--- config.mk ---
export PLATFORM = asap7
export DESIGN_NAME = uart_tx_scheduler
export DESIGN_NICKNAME = d
export VERILOG_FILES = /design/src/rtl/uart_tx_scheduler.sv
export SDC_FILE = /design/constraint.sdc
export NUM_CORES = 1
export LEC_CHECK = 0
export ABC_AREA = 0
export ABC_CLOCK_PERIOD_IN_PS = 185
export BUFFER_PORTS_ARGS = -buffer_cell BUFx2_ASAP7_75t_R
export CAP_MARGIN = 40
export CORE_AREA = 1 1 9.9 10.1
export CORNER = BC
export CTS_CLUSTER_SIZE = 28
export DETAILED_ROUTE_END_ITERATION = 16
export DIE_AREA = 0 0 10.9 11.1
export GPL_ROUTABILITY_DRIVEN = 0
export PLACE_DENSITY_LB_ADDON = 0.2
export SETUP_SLACK_MARGIN = 5.0
export SYNTH_ARGS = -nofsm -noshare
export SYNTH_HDL_FRONTEND = slang
export SYNTH_SLANG_ARGS = --single-unit
--- constraint.sdc ---
# times in ps, capacitances in fF
create_clock -name clk -period 185 [get_ports clk]
set_clock_uncertainty 10 [all_clocks]
set_input_delay 37 -clock clk [delete_from_list [all_inputs] [get_ports clk]]
set_output_delay 37 -clock clk [all_outputs]
set_load 3 [all_outputs]
--- src/rtl/uart_tx_scheduler.sv ---
// rtl/uart_tx_scheduler.sv - round-robin arbiter sharing one UART byte transmitter
// Optional watchdog: define UART_TX_SCHED_TIMEOUT_EN to add the TO_W counter and timeout_err.
module uart_tx_scheduler #(
   parameter int NREQ = 4,
   parameter int DW   = 8,
   parameter int IDW  = 2
`ifdef UART_TX_SCHED_TIMEOUT_EN
   ,
   parameter int              TO_W     = 16,
   parameter logic [TO_W-1:0] TO_LIMIT = 16'hFFFF
`endif
) (
   input  logic               clk,
   input  logic               arst_n,
   input  logic               rst,
   input  logic [NREQ-1:0]    req,
   input  logic [NREQ*DW-1:0] req_data,
   output logic [NREQ-1:0]    req_ack,
   output logic [NREQ-1:0]    req_done,
   output logic               tx_en,
   output logic [DW-1:0]      tx_byte,
   input  logic               tx_busy,
   input  logic               tx_done,
   output logic [IDW-1:0]     grant_id,
`ifdef UART_TX_SCHED_TIMEOUT_EN
   output logic               timeout_err,
`endif
   output logic               sched_busy
);

   typedef enum logic [1:0] {IDLE, LAUNCH, WAIT_DONE, RELEASE} state_t;

   state_t            state, state_nxt;
   logic [IDW-1:0]    rr_ptr, rr_ptr_nxt;
   logic [IDW-1:0]    grant_nxt;
   logic [DW-1:0]     tx_byte_nxt;
   logic              tx_en_nxt;
   logic              sched_busy_nxt;
   logic [NREQ-1:0]   req_ack_nxt;
   logic [NREQ-1:0]   req_done_nxt;
   logic              win_found;
   logic [IDW-1:0]    win_id;
   logic [IDW-1:0]    cand;
`ifdef UART_TX_SCHED_TIMEOUT_EN
   logic [TO_W-1:0]   to_cnt, to_cnt_nxt;
   logic              timeout_err_nxt;
`endif

   // Walk downward so the candidate closest after rr_ptr is the last one written.
   always_comb begin
      win_found = 1'b0;
      win_id    = '0;
      cand      = '0;
      for (int i = NREQ; i >= 1; i--) begin
         cand = IDW'((int'(rr_ptr) + i) % NREQ);
         if (req[cand]) begin
            win_found = 1'b1;
            win_id    = cand;
         end
      end
   end

   always_comb begin
      state_nxt      = state;
      rr_ptr_nxt     = rr_ptr;
      grant_nxt      = grant_id;
      tx_byte_nxt    = tx_byte;
      tx_en_nxt      = tx_en;
      sched_busy_nxt = sched_busy;
      req_ack_nxt    = '0;
      req_done_nxt   = '0;

      case (state)
         IDLE: begin
            if (win_found) begin
               grant_nxt      = win_id;
               tx_byte_nxt    = req_data[int'(win_id)*DW +: DW];
               tx_en_nxt      = 1'b1;
               sched_busy_nxt = 1'b1;
               state_nxt      = LAUNCH;
            end
         end
         LAUNCH: begin
            // A stale tx_done is ignored here; only busy proves our byte was taken.
            if (tx_busy) begin
               tx_en_nxt             = 1'b0;
               req_ack_nxt[grant_id] = 1'b1;
               state_nxt             = WAIT_DONE;
            end
         end
         WAIT_DONE: begin
            if (tx_done) state_nxt = RELEASE;
         end
         RELEASE: begin
            if (!tx_done) begin
               req_done_nxt[grant_id] = 1'b1;
               rr_ptr_nxt             = grant_id;
               sched_busy_nxt         = 1'b0;
               state_nxt              = IDLE;
            end
         end
         default: state_nxt = IDLE;
      endcase

`ifdef UART_TX_SCHED_TIMEOUT_EN
      to_cnt_nxt      = '0;
      timeout_err_nxt = 1'b0;
      if (state != IDLE) begin
         if (to_cnt == TO_LIMIT - 1'b1) begin
            state_nxt       = IDLE;
            tx_en_nxt       = 1'b0;
            sched_busy_nxt  = 1'b0;
            req_ack_nxt     = '0;
            req_done_nxt    = '0;
            rr_ptr_nxt      = grant_id;
            timeout_err_nxt = 1'b1;
         end else if (state_nxt == state) begin
            to_cnt_nxt = to_cnt + 1'b1;
         end
      end
`endif

      if (rst) begin
         state_nxt      = IDLE;
         rr_ptr_nxt     = IDW'(NREQ - 1);
         grant_nxt      = '0;
         tx_byte_nxt    = '0;
         tx_en_nxt      = 1'b0;
         sched_busy_nxt = 1'b0;
         req_ack_nxt    = '0;
         req_done_nxt   = '0;
`ifdef UART_TX_SCHED_TIMEOUT_EN
         to_cnt_nxt      = '0;
         timeout_err_nxt = 1'b0;
`endif
      end
   end

   always_ff @(posedge clk or negedge arst_n) begin
      if (!arst_n) begin
         state      <= IDLE;
         rr_ptr     <= IDW'(NREQ - 1);
         grant_id   <= '0;
         tx_byte    <= '0;
         tx_en      <= 1'b0;
         sched_busy <= 1'b0;
         req_ack    <= '0;
         req_done   <= '0;
`ifdef UART_TX_SCHED_TIMEOUT_EN
         to_cnt      <= '0;
         timeout_err <= 1'b0;
`endif
      end else begin
         state      <= state_nxt;
         rr_ptr     <= rr_ptr_nxt;
         grant_id   <= grant_nxt;
         tx_byte    <= tx_byte_nxt;
         tx_en      <= tx_en_nxt;
         sched_busy <= sched_busy_nxt;
         req_ack    <= req_ack_nxt;
         req_done   <= req_done_nxt;
`ifdef UART_TX_SCHED_TIMEOUT_EN
         to_cnt      <= to_cnt_nxt;
         timeout_err <= timeout_err_nxt;
`endif
      end
   end

endmodule

==> results of run 1 <==
worst min-delay path by stage:
stage / slack (ps) / cells past startpoint / to / start
4_1_cts: 3 / 2 / grant_id[0] / arst_n
6_report: 4 / 2 / tx_byte[2] / arst_n
3_5_place_dp: 33 / 1 / tx_byte[2] / arst_n
5_1_grt: 2 / 2 / tx_en / arst_n
3_3_place_gp: 33 / 1 / tx_byte[1] / arst_n
2_1_floorplan: 1 / 0 / rr_ptr[0] / arst_n
cells by family after synthesis:
| kind of cell | Yosys count | synth area share [%] |
|---|---|---|
| AO/OA/AOI/OAI | 53 | 29.9 |
| AND/OR/NAND/NOR | 46 | 20.4 |
| buffers and inverters | 39 | 9.76 |
| flip-flops | 24 | 39.8 |
| other | 1 | 0.191 |
worst max-delay path: stages (launching register included):
cell and delay, ps:
DFFASRHQNx1 46, BUFx3 19, AOI22x1 17, OR2x6 26
AND4x1 23, AO21x1 12, AO221x2 20
cell usage in the layout, fill, tap and decap left out, drive strengths merged, types with 4 or more instances in the layout:
master	instances
AND3	8
AND4	18
AO21	16
AO221	9
BUF	78
DFFASRHQN	24
INV	31
NAND2	4
NOR2	4
OA21	11
OA31	8
TIEHI	24
state kept, by name, indices dropped and copies added, names as in the netlist:
register,flops
tx_en,1
state,2
tx_byte,8
grant_id,2
req_done,4
rr_ptr,2
req_ack,4
sched_busy,1
metal layers:
| metal | vias to the layer above | GRT usage, % |
|---|---|---|
| M3 | 92 | 10.1 |
| M5 | 0 | 2.68 |
| M6 | 0 | 0 |
| M1 | 748 | - |
| M7 | - | 0 |
| M4 | 37 | 1.71 |
| M2 | 921 | 10.7 |
power breakdown:
| part | leakage (nW) | internal [mW] | switching [mW] |
|---|---|---|---|
| logic | 13.2 | 0.0980 | 0.0988 |
| clock network | 0.130 | 0.0223 | 0.0547 |
| registers | 2.56 | 0.155 | 0.0102 |
| total | 15.9 | 0.275 | 0.164 |
area by class of cell:
type	instances	area [um^2]	area share, %
Clock buffer	3	0.219	0.702
Inverter	31	1.41	4.54
Multi-Input combinational cell	99	11.6	37.1
Sequential cell	24	9.10	29.2
Tap cell	66	1.92	6.17
Tie cell	24	1.05	3.37
Timing Repair Buffer	75	5.90	18.9
timing repair:
action	4_1_cts	5_1_grt
hold buffers	1	0
pin swaps	2	1
setup buffers	3	0
hold endpoints to repair	12	0
setup endpoints to repair	9	9
gates resized for setup	2	1
==> qor.yml, run 1 <==
detailed_routing:
  drcViolationCount: 0
  wl_m3_um: 230
  drtIter0Drc: 25
  wl_m4_um: 35
  vias_per_cell: 5.58
  firstDrtPassIters: 3
  top_layer_used: "M5"
  drt_wl_total_um: 506
  avgRoutedWirePerCell_um: 1.57
  wl_m2_um: 203
  vias: 1798
  ant_nets: 0
timing:
  setup_tns_ps: -22.6
  maxSlewViolCount: 0
  worst_hold_slack_ps: 4.03
  finalHoldViolCount: 0
  maxSlewHeadroom_pct: 84.4
  worst_pin_slew_ps: 49.9
  worst_slack_ps: -4.10
  clock.fmax_mhz: 5290
  rsz0062_at_grt: "yes"
  period_needed_ps: 189
  finalSetupViolations: 8
  period_share_pct: 102
logic_synthesis:
  synth_cell_types: 31
  synth_cells: 163
  post-synth-top-count-cell: "INVx1"
  synth_top_area_cell: "DFFASRHQNx1"
  synth_top_area_share_pct: 39.8
  synthTopCellsByArea: "DFFASRHQNx1, AND4x1, OA31x2"
  async_flop_share_pct: 100
  synth_area_um2: 22.8
  synth_seq_area_share_pct: 39.8
  ys_seq_elements: 24
  synth.avg_cell_area_um2: 0.140
  synth_common_cells: "INVx1, DFFASRHQNx1, AND4x1"
  ys_warn_count: 1
  synthFlopType: "DFFASRHQNx1"
critical_path:
  cp_max_fo: 16
  crit_end: "tx_byte[2]"
  worstPathRequired_ps: 197
  rrSetupSlack_ps: -4
  end_kind: "flop"
  start_kind: "flop"
  reg2reg_depth: 6
  worstSetupPathType: "flop to flop"
  crit_start: "rr_ptr[0]"
  r2r_end: "tx_byte[2]"
  critical_path_arrival_ps: 201
  r2r_start: "rr_ptr[0]"
cts:
  cts_max_level: 1
  cts_buffers: 3
  clk_latency_ps: 35
  cts_tree: "done"
  cts_root_buffer: "BUFx2"
  cts_sinks: 24
  cts_buffer_depth: 2
  clkSlewWorstSetupHoldPaths_ps: 28
finish:
  fillCellCount: 441
  fin_cells: 322
  finalCoreUtilization_pct: 39.5
  fin_area_um2: 31.2
  nNetsFinal: 299
  area_growth_pct: 36.4
  num_antenna_cells: 0
  drive_gt1_share_pct: 48.4
hold_path:
  hp-class: "primary input to async pin"
place:
  dp_hpwl_um: 421
  io_buffer_count: 60
  place_area_um2: 30.5
  dpl.cell_count: 315
  place_ws_ps: -10.2
pwr:
  total_power_mw: 0.439
  cellLeakagePower_nw: 15.9
  p_per_area_nw_per_um2: 14100
  vdd_ir_drop_max_v: 0.00284
die:
  core_um2: 78.9
  start_util_pct: 29.0
  die-height_um: 11.1
  die_width_um: 10.9
  rows: 33
  die-area_um2: 121
  ios: 61
global_routing:
  overflow: 0
  grt_util_all_layers_pct: 5.14
  grt_pass1_wl_um: 812
  grt_start_max_net_pins: 17
  grt_pass1_vias: 1849
outcome:
  violations: "negative setup slack"
  outcome: "complete, but fails checks"
run:
  cap_violations: 0
Note: power is estimated with default switching activity, not from simulation.
==> run 2: changes to the inputs <==
--- a/config.mk
+++ b/config.mk
@@ -11,6 +11,7 @@
 export CAP_MARGIN = 40
 export CORE_AREA = 1 1 9.9 10.1
 export CORNER = BC
+export CTS_BUF_LIST = BUFx16f_ASAP7_75t_R
 export CTS_CLUSTER_SIZE = 28
 export DETAILED_ROUTE_END_ITERATION = 16
 export DIE_AREA = 0 0 10.9 11.1
==> run 2 against run 1 <==
The run still ends with negative setup slack unresolved. Combinational power about the same. Clock power rose to 2.8 times the previous value. Flip-flop and latch count unchanged. Final cell count down 0.62%. Critical path depth unchanged. Clock-buffer cell count unchanged. Worst hold slack worse by 1.3 ps. Maximum frequency up 1.4%. Critical path type unchanged.
==> qor.yml, run 2 (synthesis results as in run 1) <==
die:
  die_width_um: 10.9  # unchanged
  die-area_um2: 121  # unchanged
  die-height_um: 11.1  # unchanged
  core_um2: 78.9  # unchanged
  rows: 33  # unchanged
  ios: 61  # unchanged
  start_util_pct: 29.0  # unchanged
hold_path:
  hp-class: "primary input to async pin"
finish:
  largest_reg_flops: 8  # unchanged
  num_antenna_cells: 0  # unchanged
  mostFrequentLayoutCells: "BUFx2, INVx1, DFFASRHQNx1, TIEHIx1, AND4x1"
  drive_gt1_share_pct: 47.6  # -0.80 points
  regMostFlops: "tx_byte"
  mostFrequentLayoutCell: "BUFx2"
  finalCoreUtilization_pct: 40.2  # +0.72 points
  nNetsFinal: 297  # -0.67%
  top_regs: "tx_byte: 8 flops, req_ack: 4 flops, req_done: 4 flops"
  area_growth_pct: 38.9
global_routing:
  grt_pass1_vias: 1838  # -0.59%
  grt_start_max_net_pins: 17  # unchanged
  grt_pass1_wl_um: 813  # +0.12%
  grt_util_all_layers_pct: 5.17  # +0.029 points
  overflow: 0  # unchanged
pwr:
  combPwrFrac_pct: 33.7  # -11 points
  p_seq_share_pct: 28.8  # -8.8 points
  p_per_area_nw_per_um2: 18300  # +30%
  clkPwrFrac_pct: 37.4  # +20 points
  swShare_pct: 30.6  # -6.7 points
  cellLeakagePower_nw: 16.6  # +4.4%
  power.internal_mw: 0.402  # +46%
  p_sw_mw: 0.177  # +8.3%
  vdd_ir_drop_max_v: 0.00458  # +61%
timing:
  rsz0062_at_grt: "yes"
  worst_pin_slew_ps: 49.6  # -0.361 ps
  setup_tns_ps: -5.57  # +17.0 ps
  clock.fmax_mhz: 5360  # +1.4%
  maxSlewViolCount: 0  # unchanged
  maxSlewHeadroom_pct: 84.5  # +0.11 points
  worst_slack_ps: -1.44  # +2.66 ps
  finalSetupViolations: 7  # -1
  period_share_pct: 101  # -1.4 points
  period_needed_ps: 186  # -2.66 ps
  finalHoldViolCount: 0  # unchanged
detailed_routing:
  drtIter0Drc: 29  # +16%
  vias_per_cell: 5.69  # +2.0%
  vias: 1822  # +1.3%
  firstDrtPassIters: 3  # unchanged
  drt_wl_total_um: 505  # -0.20%
  drcViolationCount: 0  # unchanged
  avgRoutedWirePerCell_um: 1.58  # +0.43%
  ant_nets: 0  # unchanged
cts:
  clkSlewWorstSetupHoldPaths_ps: 9  # -19 ps
  cts_buffers: 3  # unchanged
  clk_latency_ps: 29  # -6 ps
  cts_root_buffer: "BUFx16f"
  cts_sinks: 24  # unchanged
  cts_max_level: 1  # unchanged
  cts_tree: "done"
  cts_buffer_depth: 2  # unchanged
outcome:
  outcome: "complete, but fails checks"
  violations: "negative setup slack"
critical_path:
  cp_max_fo: 16  # unchanged
  critical_path_arrival_ps: 191  # -10 ps
  end_kind: "flop"
  start_kind: "flop"
  worstSetupPathType: "flop to flop"
  worstPathRequired_ps: 190  # -8 ps
run:
  cap_violations: 0  # unchanged
place:
  dp_hpwl_um: 421  # unchanged
  io_buffer_count: 60  # unchanged
## run 2: cell types whose count changed in the layout (fill, tap and decap cells not counted), sizes merged
cell	before	now
BUF	78	76
## run 2: repair_timing
action | in CTS | in global routing
resized for setup | 1 | 1
pin swaps | 2 | 1
endpoints found under the setup margin | 8 | 9
setup buffers | 2 | 0
hold buffers | 0 | 0
cloned | 0 | 0
## run 2: layer usage
metal	vias up	routed length [um]	GRT usage (%)	share of wire (%)
M7	-	0	0	0
M5	0	38	2.89	7.5
M6	0	0	0	0
M3	103	232	10.1	46
M2	939	201	10.7	40
M1	744	-	-	-
M4	36	33	1.74	6.5
## run 2: worst paths after layout
path | slack, ps | startpoint | endpoint | depth (start not counted)
min in group clk | 17 | tx_done | sched_busy | 3
hold reg to reg | 41 | sched_busy | sched_busy | 2
setup / recovery | -1 | rr_ptr[0] | tx_byte[2] | 6
max in group asynchronous | 121 | arst_n | req_ack[0] | 2
hold / removal | 3 | arst_n | tx_byte[2] | 1
setup reg to reg | -1 | rr_ptr[0] | tx_byte[2] | 6
## run 2: through the flow
stage	hold WS [ps]	instances	area (um^2)	power, mW	setup WS (ps)
5_1_grt	3.82	320	31.7	0.598	-5.60
3_3_place_gp	32.9	315	30.5	0.364	-9.67
3_5_place_dp	33.0	315	30.5	0.364	-10.2
6_report	2.71	320	31.7	0.580	-1.44
2_1_floorplan	1.21	186	24.0	0.306	-2.11
4_1_cts	3.56	320	31.7	0.584	0.701
## run 2: power groups by stage
stage / combinational (mW) / sequential [mW] / clock (mW)
floorplan: 0.138 / 0.169 / 0
global placement: 0.195 / 0.169 / 0
detailed placement: 0.195 / 0.169 / 0
CTS: 0.197 / 0.167 / 0.219
global route: 0.205 / 0.168 / 0.225
finish: 0.196 / 0.167 / 0.217
## run 2: final cells by class
| cell class | instances | area (um^2) |
|---|---|---|
| timing repair buffer | 73 | 5.74 |
| tie | 24 | 1.05 |
| fill | 444 | 47.2 |
| sequential | 24 | 9.10 |
| tap | 66 | 1.92 |
| multi-input combinational | 99 | 11.6 |
| clock buffer | 3 | 0.962 |
| inverter | 31 | 1.40 |
## run 2: critical path, cell delays in order, from the launching register on
cell	delay, ps
DFFASRHQNx1	42
BUFx3	19
AOI22x1	17
OR2x6	26
AND4x1	23
AO21x1	12
AO221x2	20
